<file path="src/rtl/game_round_sequencer_if.sv">
// Control bundle between the game sequencer and its surroundings:
// button shapers, access control, RNGs, digit timer and score registers.
interface game_round_sequencer_if;
  logic       start;
  logic [1:0] level_sel;
  logic       logged_in;
  logic       abort;
  logic       player_load;
  logic       timer_timeout;
  logic       verify_ok;
  logic       rng_load;
  logic       rng2_load;
  logic       timer_load;
  logic       timer_enable;
  logic [3:0] timer_tens;
  logic [3:0] timer_units;
  logic       player_load_final;
  logic       clear_score;
  logic [3:0] round_cnt;
  logic [3:0] hits;
  logic       busy;
  logic       done;

  modport slave (
    input  start, level_sel, logged_in, abort, player_load, timer_timeout, verify_ok,
    output rng_load, rng2_load, timer_load, timer_enable, timer_tens, timer_units,
           player_load_final, clear_score, round_cnt, hits, busy, done
  );

  modport master (
    output start, level_sel, logged_in, abort, player_load, timer_timeout, verify_ok,
    input  rng_load, rng2_load, timer_load, timer_enable, timer_tens, timer_units,
           player_load_final, clear_score, round_cnt, hits, busy, done
  );
endinterface

</file>
<file path="src/rtl/game_round_sequencer.sv">
// Multi-round game sequencer: fires the RNGs, arms the countdown timer, waits
// for a player entry or timeout, samples the verifier and counts hits per game.
module game_round_sequencer #(
  parameter int ROUNDS   = 5,
  parameter int L2_TENS  = 1,
  parameter int L2_UNITS = 5,
  parameter int L3_TENS  = 2,
  parameter int L3_UNITS = 0
) (
  input  logic                  clk,
  input  logic                  rst,
  game_round_sequencer_if.slave bus
);

  typedef enum logic [3:0] {
    S_IDLE  = 4'd0,
    S_CLEAR = 4'd1,
    S_GEN   = 4'd2,
    S_ARM   = 4'd3,
    S_WAIT  = 4'd4,
    S_LATCH = 4'd5,
    S_CHECK = 4'd6,
    S_NEXT  = 4'd7,
    S_DONE  = 4'd8
  } state_t;

  localparam logic [3:0] ROUNDS_C   = 4'(ROUNDS);
  localparam logic [3:0] L2_TENS_C  = 4'(L2_TENS);
  localparam logic [3:0] L2_UNITS_C = 4'(L2_UNITS);
  localparam logic [3:0] L3_TENS_C  = 4'(L3_TENS);
  localparam logic [3:0] L3_UNITS_C = 4'(L3_UNITS);

  state_t     state_q, state_d;
  logic       level3_q, level3_d;
  logic [3:0] round_cnt_q, round_cnt_d;
  logic [3:0] hits_q, hits_d;

  logic       rng_load_q, rng_load_d;
  logic       rng2_load_q, rng2_load_d;
  logic       timer_load_q, timer_load_d;
  logic       timer_enable_q, timer_enable_d;
  logic [3:0] timer_tens_q, timer_tens_d;
  logic [3:0] timer_units_q, timer_units_d;
  logic       player_load_final_q, player_load_final_d;
  logic       clear_score_q, clear_score_d;
  logic       busy_q, busy_d;
  logic       done_q, done_d;

  logic kill;
  logic level_valid;
  logic start_ok;

  // Losing the login is treated exactly like an abort, from any state.
  assign kill        = bus.abort | ~bus.logged_in;
  assign level_valid = (bus.level_sel == 2'b01) || (bus.level_sel == 2'b10);
  assign start_ok    = bus.start & bus.logged_in & level_valid;

  always_comb begin
    state_d     = state_q;
    level3_d    = level3_q;
    round_cnt_d = round_cnt_q;
    hits_d      = hits_q;
    if (kill) begin
      state_d     = S_IDLE;
      round_cnt_d = 4'd0;
      hits_d      = 4'd0;
    end else begin
      case (state_q)
        S_IDLE, S_DONE: begin
          if (start_ok) begin
            level3_d = (bus.level_sel == 2'b10);
            state_d  = S_CLEAR;
          end
        end
        S_CLEAR: begin
          round_cnt_d = 4'd0;
          hits_d      = 4'd0;
          state_d     = S_GEN;
        end
        S_GEN:   state_d = S_ARM;
        S_ARM:   state_d = S_WAIT;
        S_WAIT: begin
          // A player entry in the same cycle as the timeout still counts.
          if (bus.player_load) begin
            state_d = S_LATCH;
          end else if (bus.timer_timeout) begin
            state_d = S_NEXT;
          end
        end
        S_LATCH: state_d = S_CHECK;
        S_CHECK: begin
          if (bus.verify_ok) begin
            hits_d = hits_q + 4'd1;
          end
          state_d = S_NEXT;
        end
        S_NEXT: begin
          round_cnt_d = round_cnt_q + 4'd1;
          state_d     = (round_cnt_q + 4'd1 == ROUNDS_C) ? S_DONE : S_GEN;
        end
        default: state_d = S_IDLE;
      endcase
    end
  end

  // Outputs are decoded from the next state so they are registered yet
  // coincide with the state they belong to.
  always_comb begin
    rng_load_d          = (state_d == S_GEN);
    rng2_load_d         = (state_d == S_GEN) && level3_d;
    timer_load_d        = (state_d == S_ARM);
    timer_enable_d      = (state_d == S_WAIT);
    player_load_final_d = (state_d == S_LATCH);
    clear_score_d       = (state_d == S_CLEAR);
    busy_d              = (state_d != S_IDLE) && (state_d != S_DONE);
    done_d              = (state_d == S_DONE);
    timer_tens_d        = 4'd0;
    timer_units_d       = 4'd0;
    if ((state_d == S_ARM) || (state_d == S_WAIT)) begin
      timer_tens_d  = level3_d ? L3_TENS_C  : L2_TENS_C;
      timer_units_d = level3_d ? L3_UNITS_C : L2_UNITS_C;
    end
  end

  always_ff @(posedge clk or negedge rst) begin
    if (!rst) begin
      state_q             <= S_IDLE;
      level3_q            <= 1'b0;
      round_cnt_q         <= 4'd0;
      hits_q              <= 4'd0;
      rng_load_q          <= 1'b0;
      rng2_load_q         <= 1'b0;
      timer_load_q        <= 1'b0;
      timer_enable_q      <= 1'b0;
      timer_tens_q        <= 4'd0;
      timer_units_q       <= 4'd0;
      player_load_final_q <= 1'b0;
      clear_score_q       <= 1'b0;
      busy_q              <= 1'b0;
      done_q              <= 1'b0;
    end else begin
      state_q             <= state_d;
      level3_q            <= level3_d;
      round_cnt_q         <= round_cnt_d;
      hits_q              <= hits_d;
      rng_load_q          <= rng_load_d;
      rng2_load_q         <= rng2_load_d;
      timer_load_q        <= timer_load_d;
      timer_enable_q      <= timer_enable_d;
      timer_tens_q        <= timer_tens_d;
      timer_units_q       <= timer_units_d;
      player_load_final_q <= player_load_final_d;
      clear_score_q       <= clear_score_d;
      busy_q              <= busy_d;
      done_q              <= done_d;
    end
  end

  assign bus.rng_load          = rng_load_q;
  assign bus.rng2_load         = rng2_load_q;
  assign bus.timer_load        = timer_load_q;
  assign bus.timer_enable      = timer_enable_q;
  assign bus.timer_tens        = timer_tens_q;
  assign bus.timer_units       = timer_units_q;
  assign bus.player_load_final = player_load_final_q;
  assign bus.clear_score       = clear_score_q;
  assign bus.round_cnt         = round_cnt_q;
  assign bus.hits              = hits_q;
  assign bus.busy              = busy_q;
  assign bus.done              = done_q;

endmodule

</file>
<file path="src/flat_wrapper.sv">
// flat-port wrapper written by rule: the top's interface ports become plain ports
module game_round_sequencer_flat 
#(
  parameter int ROUNDS   = 5,
  parameter int L2_TENS  = 1,
  parameter int L2_UNITS = 5,
  parameter int L3_TENS  = 2,
  parameter int L3_UNITS = 0
)
  (clk, rst, bus_start, bus_level_sel, bus_logged_in, bus_abort, bus_player_load, bus_timer_timeout, bus_verify_ok, bus_rng_load, bus_rng2_load, bus_timer_load, bus_timer_enable, bus_timer_tens, bus_timer_units, bus_player_load_final, bus_clear_score, bus_round_cnt, bus_hits, bus_busy, bus_done);
  game_round_sequencer_if bus_i ();
  input  logic clk;
  input  logic rst;
  input wire logic [$bits(bus_i.start)-1:0] bus_start;
  input wire logic [$bits(bus_i.level_sel)-1:0] bus_level_sel;
  input wire logic [$bits(bus_i.logged_in)-1:0] bus_logged_in;
  input wire logic [$bits(bus_i.abort)-1:0] bus_abort;
  input wire logic [$bits(bus_i.player_load)-1:0] bus_player_load;
  input wire logic [$bits(bus_i.timer_timeout)-1:0] bus_timer_timeout;
  input wire logic [$bits(bus_i.verify_ok)-1:0] bus_verify_ok;
  output wire logic [$bits(bus_i.rng_load)-1:0] bus_rng_load;
  output wire logic [$bits(bus_i.rng2_load)-1:0] bus_rng2_load;
  output wire logic [$bits(bus_i.timer_load)-1:0] bus_timer_load;
  output wire logic [$bits(bus_i.timer_enable)-1:0] bus_timer_enable;
  output wire logic [$bits(bus_i.timer_tens)-1:0] bus_timer_tens;
  output wire logic [$bits(bus_i.timer_units)-1:0] bus_timer_units;
  output wire logic [$bits(bus_i.player_load_final)-1:0] bus_player_load_final;
  output wire logic [$bits(bus_i.clear_score)-1:0] bus_clear_score;
  output wire logic [$bits(bus_i.round_cnt)-1:0] bus_round_cnt;
  output wire logic [$bits(bus_i.hits)-1:0] bus_hits;
  output wire logic [$bits(bus_i.busy)-1:0] bus_busy;
  output wire logic [$bits(bus_i.done)-1:0] bus_done;
  assign bus_i.start = bus_start;
  assign bus_i.level_sel = bus_level_sel;
  assign bus_i.logged_in = bus_logged_in;
  assign bus_i.abort = bus_abort;
  assign bus_i.player_load = bus_player_load;
  assign bus_i.timer_timeout = bus_timer_timeout;
  assign bus_i.verify_ok = bus_verify_ok;
  assign bus_rng_load = bus_i.rng_load;
  assign bus_rng2_load = bus_i.rng2_load;
  assign bus_timer_load = bus_i.timer_load;
  assign bus_timer_enable = bus_i.timer_enable;
  assign bus_timer_tens = bus_i.timer_tens;
  assign bus_timer_units = bus_i.timer_units;
  assign bus_player_load_final = bus_i.player_load_final;
  assign bus_clear_score = bus_i.clear_score;
  assign bus_round_cnt = bus_i.round_cnt;
  assign bus_hits = bus_i.hits;
  assign bus_busy = bus_i.busy;
  assign bus_done = bus_i.done;
  game_round_sequencer #(.ROUNDS(ROUNDS), .L2_TENS(L2_TENS), .L2_UNITS(L2_UNITS), .L3_TENS(L3_TENS), .L3_UNITS(L3_UNITS)) u_core (.clk(clk), .rst(rst), .bus(bus_i));
endmodule
</file>
<file path="config.mk">
export PLATFORM = ihp-sg13g2
export DESIGN_NAME = game_round_sequencer_flat
export DESIGN_NICKNAME = d
export VERILOG_FILES = /design/src/rtl/game_round_sequencer_if.sv /design/src/rtl/game_round_sequencer.sv /design/src/flat_wrapper.sv
export SDC_FILE = /design/constraint.sdc
export NUM_CORES = 1
export LEC_CHECK = 0
export BUFFER_PORTS_ARGS = -buffer_cell sg13g2_buf_2
export CAP_MARGIN = 20
export CORE_UTILIZATION = 45
export CTS_BUF_LIST = sg13g2_buf_4
export DETAILED_ROUTE_END_ITERATION = 8
export PLACE_DENSITY = 0.7
export SYNTH_ARGS = -nofsm -noshare
export SYNTH_HDL_FRONTEND = slang
export SYNTH_SLANG_ARGS = --single-unit
</file>
<file path="constraint.sdc">
create_clock -name clk -period 2.3 [get_ports clk]
set_clock_uncertainty 0.15 [all_clocks]
set_input_delay 0.345 -clock clk [delete_from_list [all_inputs] [get_ports clk]]
set_output_delay 0.345 -clock clk [all_outputs]
set_load 0.005 [all_outputs]
</file>
# == After elaboration in Yosys (flattened, before gate mapping) ==
# Index checks and enable logic that the tools add are counted.
# op_classes
addsub,2
eq_ne,19
n_mux,18
bitwise_logic,4
reduce_logical,10
# ops
op,count
4-bit two-way mux,10
4-bit case mux with 8 select lines,1
"4-bit by 3-bit equality test with 1-bit output, second input constant",7
"4-bit by 2-bit equality test with 1-bit output, second input constant",4
4-bit case mux with 2 select lines,2
"4-bit by 1-bit adder with 4-bit output, second input constant",2
"4-bit by 1-bit equality test with 1-bit output, second input constant",2
"4-bit equality test, second input constant",2
3-bit nonzero test,2
4-bit zero test,1
"4-bit inequality test, second input constant",1
4-bit nonzero test,1
1-bit two-way mux,3
3-bit two-way mux,1
"3-bit by 2-bit inequality test with 1-bit output, second input constant",1
1-bit AND,2
"2-bit by 1-bit equality test with 1-bit output, second input constant",1
"2-bit equality test, second input constant",1
1-bit logical AND,2
1-bit logical OR,2
2-bit two-way mux,1
2-bit AND reduction,1
2-bit OR reduction,1
1-bit NOT,1
1-bit OR,1
# totals
ff_bits,29
in_bits,10
output_inout_bits,24
word_cells,67

# == Logic depth before layout (Yosys ltp) ==
# Gate-level depths: netlist of the first run.
# logic_depth
ltp_word,9
depth_mapped,6
ltp_nobuf,5

# == Least setup slack after synthesis of the first run ==
# Ideal clock, no wire load.
# synth_path
path_type,input-to-reg
from,input bus_abort
to,"register u_core.timer_units_q[0], in the netlist u_core.bus.timer_units[0]"
setup_time_ns,0.121
arrival_time_ns,1.006
t_required_ns,2.029
slack_ns,1.023
stages,5
path_buffers,0
path_cell_list,nand2b_2 > nand2b_1 > or4_1 > o21ai_1 > nor2b_1
# synth_between
elab_chain_len,5
word_cells_on_any_way,8
cone_classes,2 x eq/ne; 4 x mux; 1 x bitwise; 1 x reduce/logical
# synth_lines
item,line,source
from (decl),flat_wrapper.sv:17,input wire logic [$bits(bus_i.abort)-1:0] bus_abort;
1-bit OR (*),game_round_sequencer.sv:54,assign kill = bus.abort | ~bus.logged_in;
4-bit two-way mux,game_round_sequencer.sv:63,if (kill) begin
4-bit by 2-bit equality test with 1-bit output or 4-bit by 3-bit equality test with 1-bit output (tied branches),game_round_sequencer.sv:119,if ((state_d == S_ARM) || (state_d == S_WAIT)) begin
1-bit logical OR,game_round_sequencer.sv:119,
4-bit two-way mux (*),game_round_sequencer.sv:119,
to (signal assigned),game_round_sequencer.sv:151,timer_units_q <= timer_units_d;
to (decl),game_round_sequencer.sv:43,"logic [3:0] timer_units_q, timer_units_d;"
# Mark *: on every way between the ends. The rest lies on a longest branch, timed or not.
# A chain may end at the register's enable or synchronous reset.

# == Worst setup path after layout of the first run ==
# layout_path
from,register u_core.state_q[2]
to,"register u_core.timer_units_q[0], in the netlist u_core.bus.timer_units[0]"
# layout_between
elab_chain_len,7
word_cells_on_any_way,22
cone_classes,10 x eq/ne; 9 x mux; 3 x reduce/logical
# layout_lines
item,line,source
from (decl),game_round_sequencer.sv:33,"state_t state_q, state_d;"
from (signal assigned),game_round_sequencer.sv:142,state_q <= state_d;
4-bit equality test (tied with other cells),game_round_sequencer.sv:68,case (state_q)
2-bit OR reduction or 4-bit two-way mux (tied branches),"game_round_sequencer.sv:68, game_round_sequencer.sv:84",
4-bit case mux with 8 select lines,game_round_sequencer.sv:68,
4-bit two-way mux,game_round_sequencer.sv:63,
4-bit by 2-bit equality test with 1-bit output or 4-bit by 3-bit equality test with 1-bit output (tied branches),game_round_sequencer.sv:119,
1-bit logical OR,game_round_sequencer.sv:119,
4-bit two-way mux (*),game_round_sequencer.sv:119,
# Marks and branches as above.

==> impl_metrics.toml, run 1 <==
[floorplanning]
n_tap_cell = 0
initial_core_util = 0.4847
die_area_sq_um = 10750
ios = 34
rows = 17
die_w_microns = 103.7
die_h_microns = 103.7
coreArea_sq_um = 4380

[timing]
final-max-slew-violation-count = 0
final-setup-viol-count = 0
fanout_violations = 0
slew_headroom = 0.9134
min_period_ps = 1387
final_hold_viol_count = 0
rsz0062_at_grt = "no"
fin_crit_sh = 0.6029
tns_ps = 0
fmax_mhz = 721.1
tightest_slew_ps = 217.2

[placed_design]
hpwl_mm = 2.919
place_area_sq_um = 2272
io_buffers = 29
placed_cells = 149
place.gp.congestion = 0.4910

[worst_setup_path]
setup.worst_path.start = "u_core.state_q[2]"
crit_required_ps = 2220
critical_path_class = "reg -> reg"
critical_path_arrival_ps = 1310
cp_max_fo = 6
reg2reg_from = "u_core.state_q[2]"
critPathCaptureType = "flip-flop"
start_kind = "flip-flop"

[drt]
vias_per_cell = 5.795
drc = 0
wl_metal3_mm = 1.659
num_vias = 904
drt-initial-drc-count = 42
drt-pass1-iter-count = 4
metal4_wirelength_microns = 44
avgRoutedWirePerCell_microns = 23.51
ant_nets = 0
routed_wirelength_mm = 3.668
wl_metal2_mm = 1.963

[clock_tree]
cts_root_buffer = "buf_4"
cts.repair.resized = 0
cts_tree = "built"
cts_buffer_depth = 2
postCtsSetupRepairBufs = 0
insertion_delay_ps = 190
cts_buffers = 5
htree_levels = 2
clock-sinks = 22
cts_hold_buf = 0
clk_pin_slew_ps = 50

[yosys]
yosys_warnings = 1
ys_ff_latch = 22
synthCells = 120
syn_area_per_cell_sq_um = 17.69
ys_types = 27
ys_seq_area_frac = 0.5077
synth_ff_type = "dfrbpq_1"
netlist_area_sq_um = 2123

[global_route]
grt-ovfl-total = 0
antenna_found_initial = 0
grt_max_degree = 9
grt_pass1_vias = 898
grtUsageTotal = 0.05136
grt_pass1_wl_mm = 5.904

[pwr]
p_leak_nw = 134.5
ir_worst_vdd_uv = 2687
cellPowerDensity_nw_per_um2 = 308.9

[cells_and_area]
final_nets = 166
stdcell_area_sq_um = 2355
n_antenna_cell = 0
area_growth_pct = 10.94
final_layout_size_suffix_gt1_frac = 0.2500
fin_util = 0.5377
final_cells = 156

[run_status]
status = "complete, no violations"

[hold_path]
hold_start = "u_core.bus.hits[3]"
hp-class = "reg -> reg"

[run]
maxCapViolCount = 0
cell families after synthesis:
kind of cell | share of synthesized area
XOR/XNOR | 0.03419
buffers and inverters | 0.09744
AO/OA/AOI/OAI | 0.1316
flip-flops | 0.5077
AND/OR/NAND/NOR | 0.2162
multiplexers | 0.009402
other | 0.003419
per-stage QoR:
step                power [W]  setup slack, ps  hold WS (ps)
finish              0.0007274            913.2         148.9
CTS                 0.0007314            905.8         146.5
global route        0.0007545            753.4         135.6
floorplan           0.0005552             1023         130.0
detailed placement  0.0005680            851.6         137.1
global placement    0.0005671            888.3         132.2
routing by layer:
layer,part of all wire,up-vias,GRT usage
Metal4,0.012,0,0
Metal1,-,492,-
Metal3,0.45,10,0.07877
Metal5,0,-,0
Metal2,0.54,402,0.1339
Yosys cell counts (all sizes together) (2+ instances only):
cell type | instances | area share
dfrbpq | 22 | 0.51
o21ai | 16 | 0.068
nor2 | 12 | 0.043
a21oi | 11 | 0.047
buf | 9 | 0.085
nand3 | 6 | 0.026
inv | 5 | 0.013
and2 | 4 | 0.017
nand2 | 4 | 0.014
nand2b | 4 | 0.020
nor2b | 4 | 0.017
nand3b | 3 | 0.018
nor3 | 3 | 0.020
xor2 | 3 | 0.021
a22oi | 2 | 0.010
and3 | 2 | 0.012
or3 | 2 | 0.012
or4 | 2 | 0.014
xnor2 | 2 | 0.014
power breakdown:
group          total [W]  internal [W]  switching, W
Combinational  0.0000361     0.0000152     0.0000209
Sequential      0.000526      0.000524    0.00000128
Clock           0.000166     0.0000827     0.0000828
cells in the final DEF, fill, tap and decap left out:
| master | synthesis | final |
|---|---|---|
| nand4_1 | 1 | 1 |
| nand2b_2 | 1 | 1 |
| a22oi_1 | 2 | 2 |
| xor2_1 | 3 | 3 |
| xnor2_1 | 2 | 2 |
| o21ai_1 | 16 | 16 |
| nand3_1 | 6 | 6 |
| inv_1 | 5 | 7 |
| mux2_2 | 1 | 1 |
| a21o_1 | 1 | 1 |
| nor2b_1 | 4 | 4 |
| buf_4 | 0 | 5 |
| tielo | 1 | 4 |
| nor3_1 | 1 | 1 |
| nor3_2 | 2 | 2 |
| nor2_1 | 11 | 11 |
| nor2_2 | 1 | 1 |
| or4_1 | 2 | 2 |
| nand2b_1 | 3 | 3 |
| buf_2 | 0 | 29 |
| buf_1 | 6 | 6 |
| a21oi_1 | 11 | 11 |
| dfrbpq_1 | 22 | 22 |
| nand2_1 | 4 | 4 |
| and3_1 | 2 | 2 |
| nand3b_1 | 3 | 3 |
| or3_1 | 2 | 2 |
| and2_1 | 4 | 4 |
final cells by class:
| class | instances | area [sq um] |
|---|---|---|
| flip-flops and latches | 22 | 1078 |
| repair buffers | 35 | 306.6 |
| inverters | 5 | 27.22 |
| tie cells | 4 | 29.03 |
| fillers | 261 | 2025 |
| clock inverters | 2 | 10.89 |
| multi-input cells | 83 | 831.0 |
| clock buffers | 5 | 72.58 |
path summary, 6_finish.rpt:
check | to | slack [ps] | cells after the start
min | u_core.bus.hits[3] | 150 | 1
max | u_core.bus.timer_units[0] | 910 | 6
max in group asynchronous | u_core.bus.timer_load | 1350 | 3
min in group asynchronous | u_core.bus.round_cnt[2] | 210 | 1
max reg2reg | u_core.bus.timer_units[0] | 910 | 6
min reg2reg | u_core.bus.hits[3] | 150 | 1
worst max-delay path: stages (launching register included):
cell and delay [ps]:
dfrbpq_1 260, buf_1 160, nand3_1 180, nor3_2 140
a22oi_1 140, o21ai_1 130, nor2b_1 110
Power figures use the tool's default switching activity.
==> run 2, diff against run 1 <==
PLACE_DENSITY = 0.73   (was 0.7)
clock period = 1.1 ns   (was 2.3 ns; I/O delays follow)
==> impl_metrics.toml, run 2 (same netlist as run 1, synthesis figures left out) <==
[drt]
wl_metal2_mm = 2.071
ant_nets = 0
avgRoutedWirePerCell_microns = 21.08
drc = 0
vias_per_cell = 5.420
routed_wirelength_mm = 4.069
drt-pass1-iter-count = 4
num_vias = 1046
wl_metal3_mm = 1.785
metal4_wirelength_microns = 212
drt-initial-drc-count = 87

[worst_setup_path]
path_delay_family = "simple AND/OR/NAND/NOR gates"
worstPathCellList = "buf_1 -> and2_1 -> a21oi_1 -> or4_1 -> o21ai_1 -> nor2b_1"
critical_path_arrival_ps = 1090
slowest_delay_ps = 230
slowest_stage = "dfrbpq_2"
start_kind = "flip-flop"
reg2reg_from = "u_core.state_q[1]"
crit_buf_inv = 1
critPathCaptureType = "flip-flop"
cp_max_fo = 7
crit_required_ps = 1010
critical_path_class = "reg -> reg"
setup.worst_path.start = "u_core.state_q[1]"

[placed_design]
hpwl_mm = 3.025
place.gp.congestion = 0.4871
io_buffers = 29
placed_cells = 174

[timing]
slew_headroom = 0.9267
final-setup-viol-count = 14
final_hold_viol_count = 0
fmax_mhz = 848.1
min_period_ps = 1179
fanout_violations = 0
rsz0062_at_grt = "yes"
tns_ps = -666.5
fin_crit_sh = 1.072
hold_slack_ps = 21.87
tightest_slew_ps = 183.8
layout_setup_ws_ps = -79.16
final-max-slew-violation-count = 0

[cells_and_area]
area_growth_pct = 26.32
layout.cells.most_common = "buf_2"
fillCellCount = 239
fin_util = 0.6123
final_nets = 202
n_antenna_cell = 0
final_cells = 193
final_layout_size_suffix_gt1_frac = 0.3005
mostFrequentLayoutCells = "36 x buf_2, 35 x buf_1, 19 x dfrbpq_1"

[pwr]
p_leak_nw = 119.1
p_total_w = 0.001537
cellPowerDensity_nw_per_um2 = 573.2
ir_worst_vdd_uv = 7967

[floorplanning]
ios = 34
initial_core_util = 0.4847
die_h_microns = 103.7
coreArea_sq_um = 4380
rows = 17
die_area_sq_um = 10750
die_w_microns = 103.7
n_tap_cell = 0

[clock_tree]
cts_root_buffer = "buf_4"
cts_buffer_depth = 2
clk_pin_slew_ps = 40
insertion_delay_ps = 190
htree_levels = 2
clock-sinks = 22
cts_buffers = 5
cts_tree = "built"

[hold_path]
hold_start = "bus_start"
hp-class = "in -> reg"

[global_route]
grt_max_degree = 9
grt_pass1_vias = 991
grtUsageTotal = 0.05312
grt_pass1_wl_mm = 6.105
grt-ovfl-total = 0
antenna_found_initial = 0

[run_status]
status = "complete, but fails checks"
violations = "setup timing"

[run]
maxCapViolCount = 0
==> run 2: cell types whose count changed in the layout (fill, tap and decap cells not counted) <==
| cell | change |
|---|---|
| nor2b_1 | -1 |
| dfrbpq_2 | +3 |
| nand2_1 | -1 |
| dfrbpq_1 | -3 |
| nor2_2 | +2 |
| a21oi_1 | -5 |
| nor2_1 | -2 |
| buf_2 | +7 |
| inv_1 | +1 |
| nand2_2 | +1 |
| buf_1 | +29 |
| a21oi_2 | +5 |
| nor2b_2 | +1 |
==> run 2: routing by layer <==
metal	GRT usage	vias to the layer above	share of wire
Metal5	0	-	0
Metal4	0.003188	0	0.052
Metal3	0.08350	27	0.44
Metal2	0.1325	453	0.51
Metal1	-	566	-
==> run 2: where the power goes <==
| group | internal, W | switching (W) | total [W] |
|---|---|---|---|
| Combinational | 0.0000414 | 0.0000479 | 0.0000893 |
| Sequential | 0.00110 | 0.00000401 | 0.00110 |
| Clock | 0.000175 | 0.000171 | 0.000346 |
==> run 2: tightest hold or removal path, stage by stage <==
cell	delay [ps]
buf_2	60
nand4_1	60
nor2_2	40
==> run 2: per-stage QoR <==
step           area, sq um  setup WS [ps]
3_3_place_gp          2459         -53.15
2_1_floorplan         2148         -48.85
5_1_grt               2682         -156.9
6_report              2682         -79.16
3_5_place_dp          2459         -81.51
4_1_cts               2589         -37.06
==> run 2: final cells by class <==
type,instances,area [sq um],share of cell area
timing repair buffer,71,580.6,0.2165
tie,4,29.03,0.01083
multi-input combinational,83,872.7,0.3254
sequential,22,1083,0.4039
clock buffer,5,72.58,0.02706
clock inverter,3,16.33,0.006089
inverter,5,27.22,0.01015
==> run 2: worst paths after layout <==
| check | end | slack [ps] | cells past startpoint |
|---|---|---|---|
| setup / recovery | u_core.bus.timer_units[0] | -80 | 6 |
| hold / removal | u_core.bus.clear_score | 20 | 3 |
| setup reg to reg | u_core.bus.timer_units[0] | -80 | 6 |
| hold reg to reg | u_core.bus.hits[3] | 160 | 1 |
| max in group asynchronous | u_core.bus.round_cnt[3] | 510 | 2 |
| min in group asynchronous | u_core.bus.timer_tens[1] | 60 | 1 |
==> run 2: what timing repair did <==
action                     CTS  global route
gates resized for setup      8             7
hold endpoints to repair     0             0
pin swaps                    5            11
hold buffers                 0             0
setup endpoints to repair   14            17
setup buffers                2            10
==> run 3, diff against run 2 <==
CELL_PAD_IN_SITES_DETAIL_PLACEMENT = 0   (was default)
CELL_PAD_IN_SITES_GLOBAL_PLACEMENT = 1   (was default)
CORE_UTILIZATION = 39   (was 45)
PLACE_DENSITY = default   (was 0.73)
PLACE_DENSITY_LB_ADDON = 0.1   (was default)
==> impl_metrics.toml, run 3 (same netlist as run 1, synthesis figures left out) <==
[drt]
vias_per_cell = 5.296
ant_nets = 0
avgRoutedWirePerCell_microns = 20.80
drc = 0
metal4_wirelength_microns = 94
drt-pass1-iter-count = 4
num_vias = 1038
routed_wirelength_mm = 4.076
drt-initial-drc-count = 59
wl_metal3_mm = 1.733
wl_metal2_mm = 2.248

[global_route]
grt-ovfl-total = 0
grt_max_degree = 9
grtUsageTotal = 0.04871
grt_pass1_wl_mm = 6.408
antenna_found_initial = 0
grt_pass1_vias = 1053

[floorplanning]
die_h_microns = 108.8
die_w_microns = 108.8
die_area_sq_um = 11830
initial_core_util = 0.4025
coreArea_sq_um = 5274
n_tap_cell = 0
rows = 19
ios = 34

[cells_and_area]
final_nets = 206
final_layout_size_suffix_gt1_frac = 0.3112
fillCellCount = 308
layout.cells.most_common = "buf_1"
area_growth_pct = 29.40
multi_input_area_sq_um = 885.4
stdcell_area_sq_um = 2747
n_antenna_cell = 0
register_area_sq_um = 1083
mostFrequentLayoutCells = "39 x buf_1, 34 x buf_2, 19 x dfrbpq_1"

[clock_tree]
insertion_delay_ps = 190
clk_pin_slew_ps = 40
cts_tree = "built"
clock-sinks = 22
cts_buffers = 5
cts_hold_buf = 0
cts_buffer_depth = 2
cts_root_buffer = "buf_4"
htree_levels = 2

[worst_setup_path]
worstPathCellList = "buf_1 -> nor3_2 -> nand4_1 -> nor2_2 -> mux2_2 -> and2_1"
crit_required_ps = 1030
critPathCaptureType = "flip-flop"
start_kind = "flip-flop"
critical_path_class = "reg -> reg"
ff2ff_path_depth = 6
crit_buf_inv = 1
critical_path_arrival_ps = 1090
reg2reg_from = "u_core.state_q[2]"
cp_max_fo = 4
slowest_stage = "dfrbpq_2"
rrSetupSlack_ps = -60
slowest_delay_ps = 200
path_delay_family = "simple AND/OR/NAND/NOR gates"
r2r-end = "u_core.bus.rng2_load"

[timing]
final-max-slew-violation-count = 0
fin_crit_sh = 1.058
min_period_ps = 1163
fmax_mhz = 859.6
layout_setup_ws_ps = -63.36
rsz0062_at_grt = "yes"
final-setup-viol-count = 9
fanout_violations = 0
tightest_slew_ps = 171.6
tns_ps = -286.2
slew_headroom = 0.9315
final_hold_viol_count = 0

[placed_design]
io_buffers = 29
hpwl_mm = 3.209
place_area_sq_um = 2500
place.gp.congestion = 0.4933

[hold_path]
min_path_cells = 3
hold_start = "bus_verify_ok"
hold_path_end = "u_core.bus.hits[0]"
hp-class = "in -> reg"

[pwr]
cellPowerDensity_nw_per_um2 = 558.9
p_leak_nw = 172.2
ir_worst_vdd_uv = 4945

[run_status]
status = "complete, but fails checks"
violations = "setup timing"

[run]
maxCapViolCount = 0
## run 3: cell count changes in the layout (fill, tap and decap cells not counted), sizes merged
cell  change
inv       -1
buf       +4
## run 3: where the power goes
| group | internal, W | total [W] | switching [W] |
|---|---|---|---|
| combinational | 0.0000456 | 0.0000935 | 0.0000479 |
| sequential | 0.00110 | 0.00110 | 0.00000377 |
| clock | 0.000173 | 0.000340 | 0.000167 |
## run 3: worst min-delay path: stages
cell and delay (ps):
buf_2 80, nand2_1 40, o21ai_1 50
## run 3: what timing repair did
| item | in CTS | in global routing |
|---|---|---|
| setup endpoints to repair | 12 | 18 |
| pin swaps | 6 | 14 |
| endpoints found under the hold margin | 0 | 0 |
| setup buffers | 7 | 7 |
| resized for setup | 6 | 12 |
## run 3: final cells by class
class | instances | area share
repair buffers | 75 | 0.2325
multi-input cells | 83 | 0.3223
tie cells | 4 | 0.01057
clock buffers | 5 | 0.02642
inverters | 5 | 0.009908
flip-flops and latches | 22 | 0.3943
clock inverters | 2 | 0.003963
## run 3: layer usage
metal / global-route usage / up-vias / share of wire
Metal5: 0 / - / 0
Metal4: 0 / 0 / 0.023
Metal3: 0.07637 / 15 / 0.43
Metal2: 0.1249 / 451 / 0.55
Metal1: - / 572 / -
## run 3: how the worst max path moves through the flow
stage	from	end	slack, ps	depth (start not counted)
2_1_floorplan	u_core.state_q[0]	u_core.bus.timer_tens[1]	-50	6
3_3_place_gp	bus_abort	u_core.bus.timer_units[0]	-60	6
3_5_place_dp	bus_abort	u_core.bus.timer_units[0]	-110	6
4_1_cts	u_core.state_q[2]	u_core.bus.rng2_load	-80	6
5_1_grt	u_core.state_q[1]	u_core.bus.timer_units[0]	-130	5
6_report	u_core.state_q[2]	u_core.bus.rng2_load	-60	6
## run 3: through the flow
step | worst slack [ps] | cells | util | power [W] | hold WS, ps
2_1_floorplan | -48.85 | 123 | - | 0.001162 | 72.42
3_3_place_gp | -60.57 | 179 | 0.4740 | 0.001196 | 133.1
3_5_place_dp | -110.9 | 179 | 0.4740 | 0.001199 | 140.3
4_1_cts | -80.32 | 193 | 0.5040 | 0.001548 | 20.81
5_1_grt | -127.4 | 196 | 0.5208 | 0.001594 | 29.00
6_report | -63.36 | 196 | 0.5208 | 0.001535 | 31.56
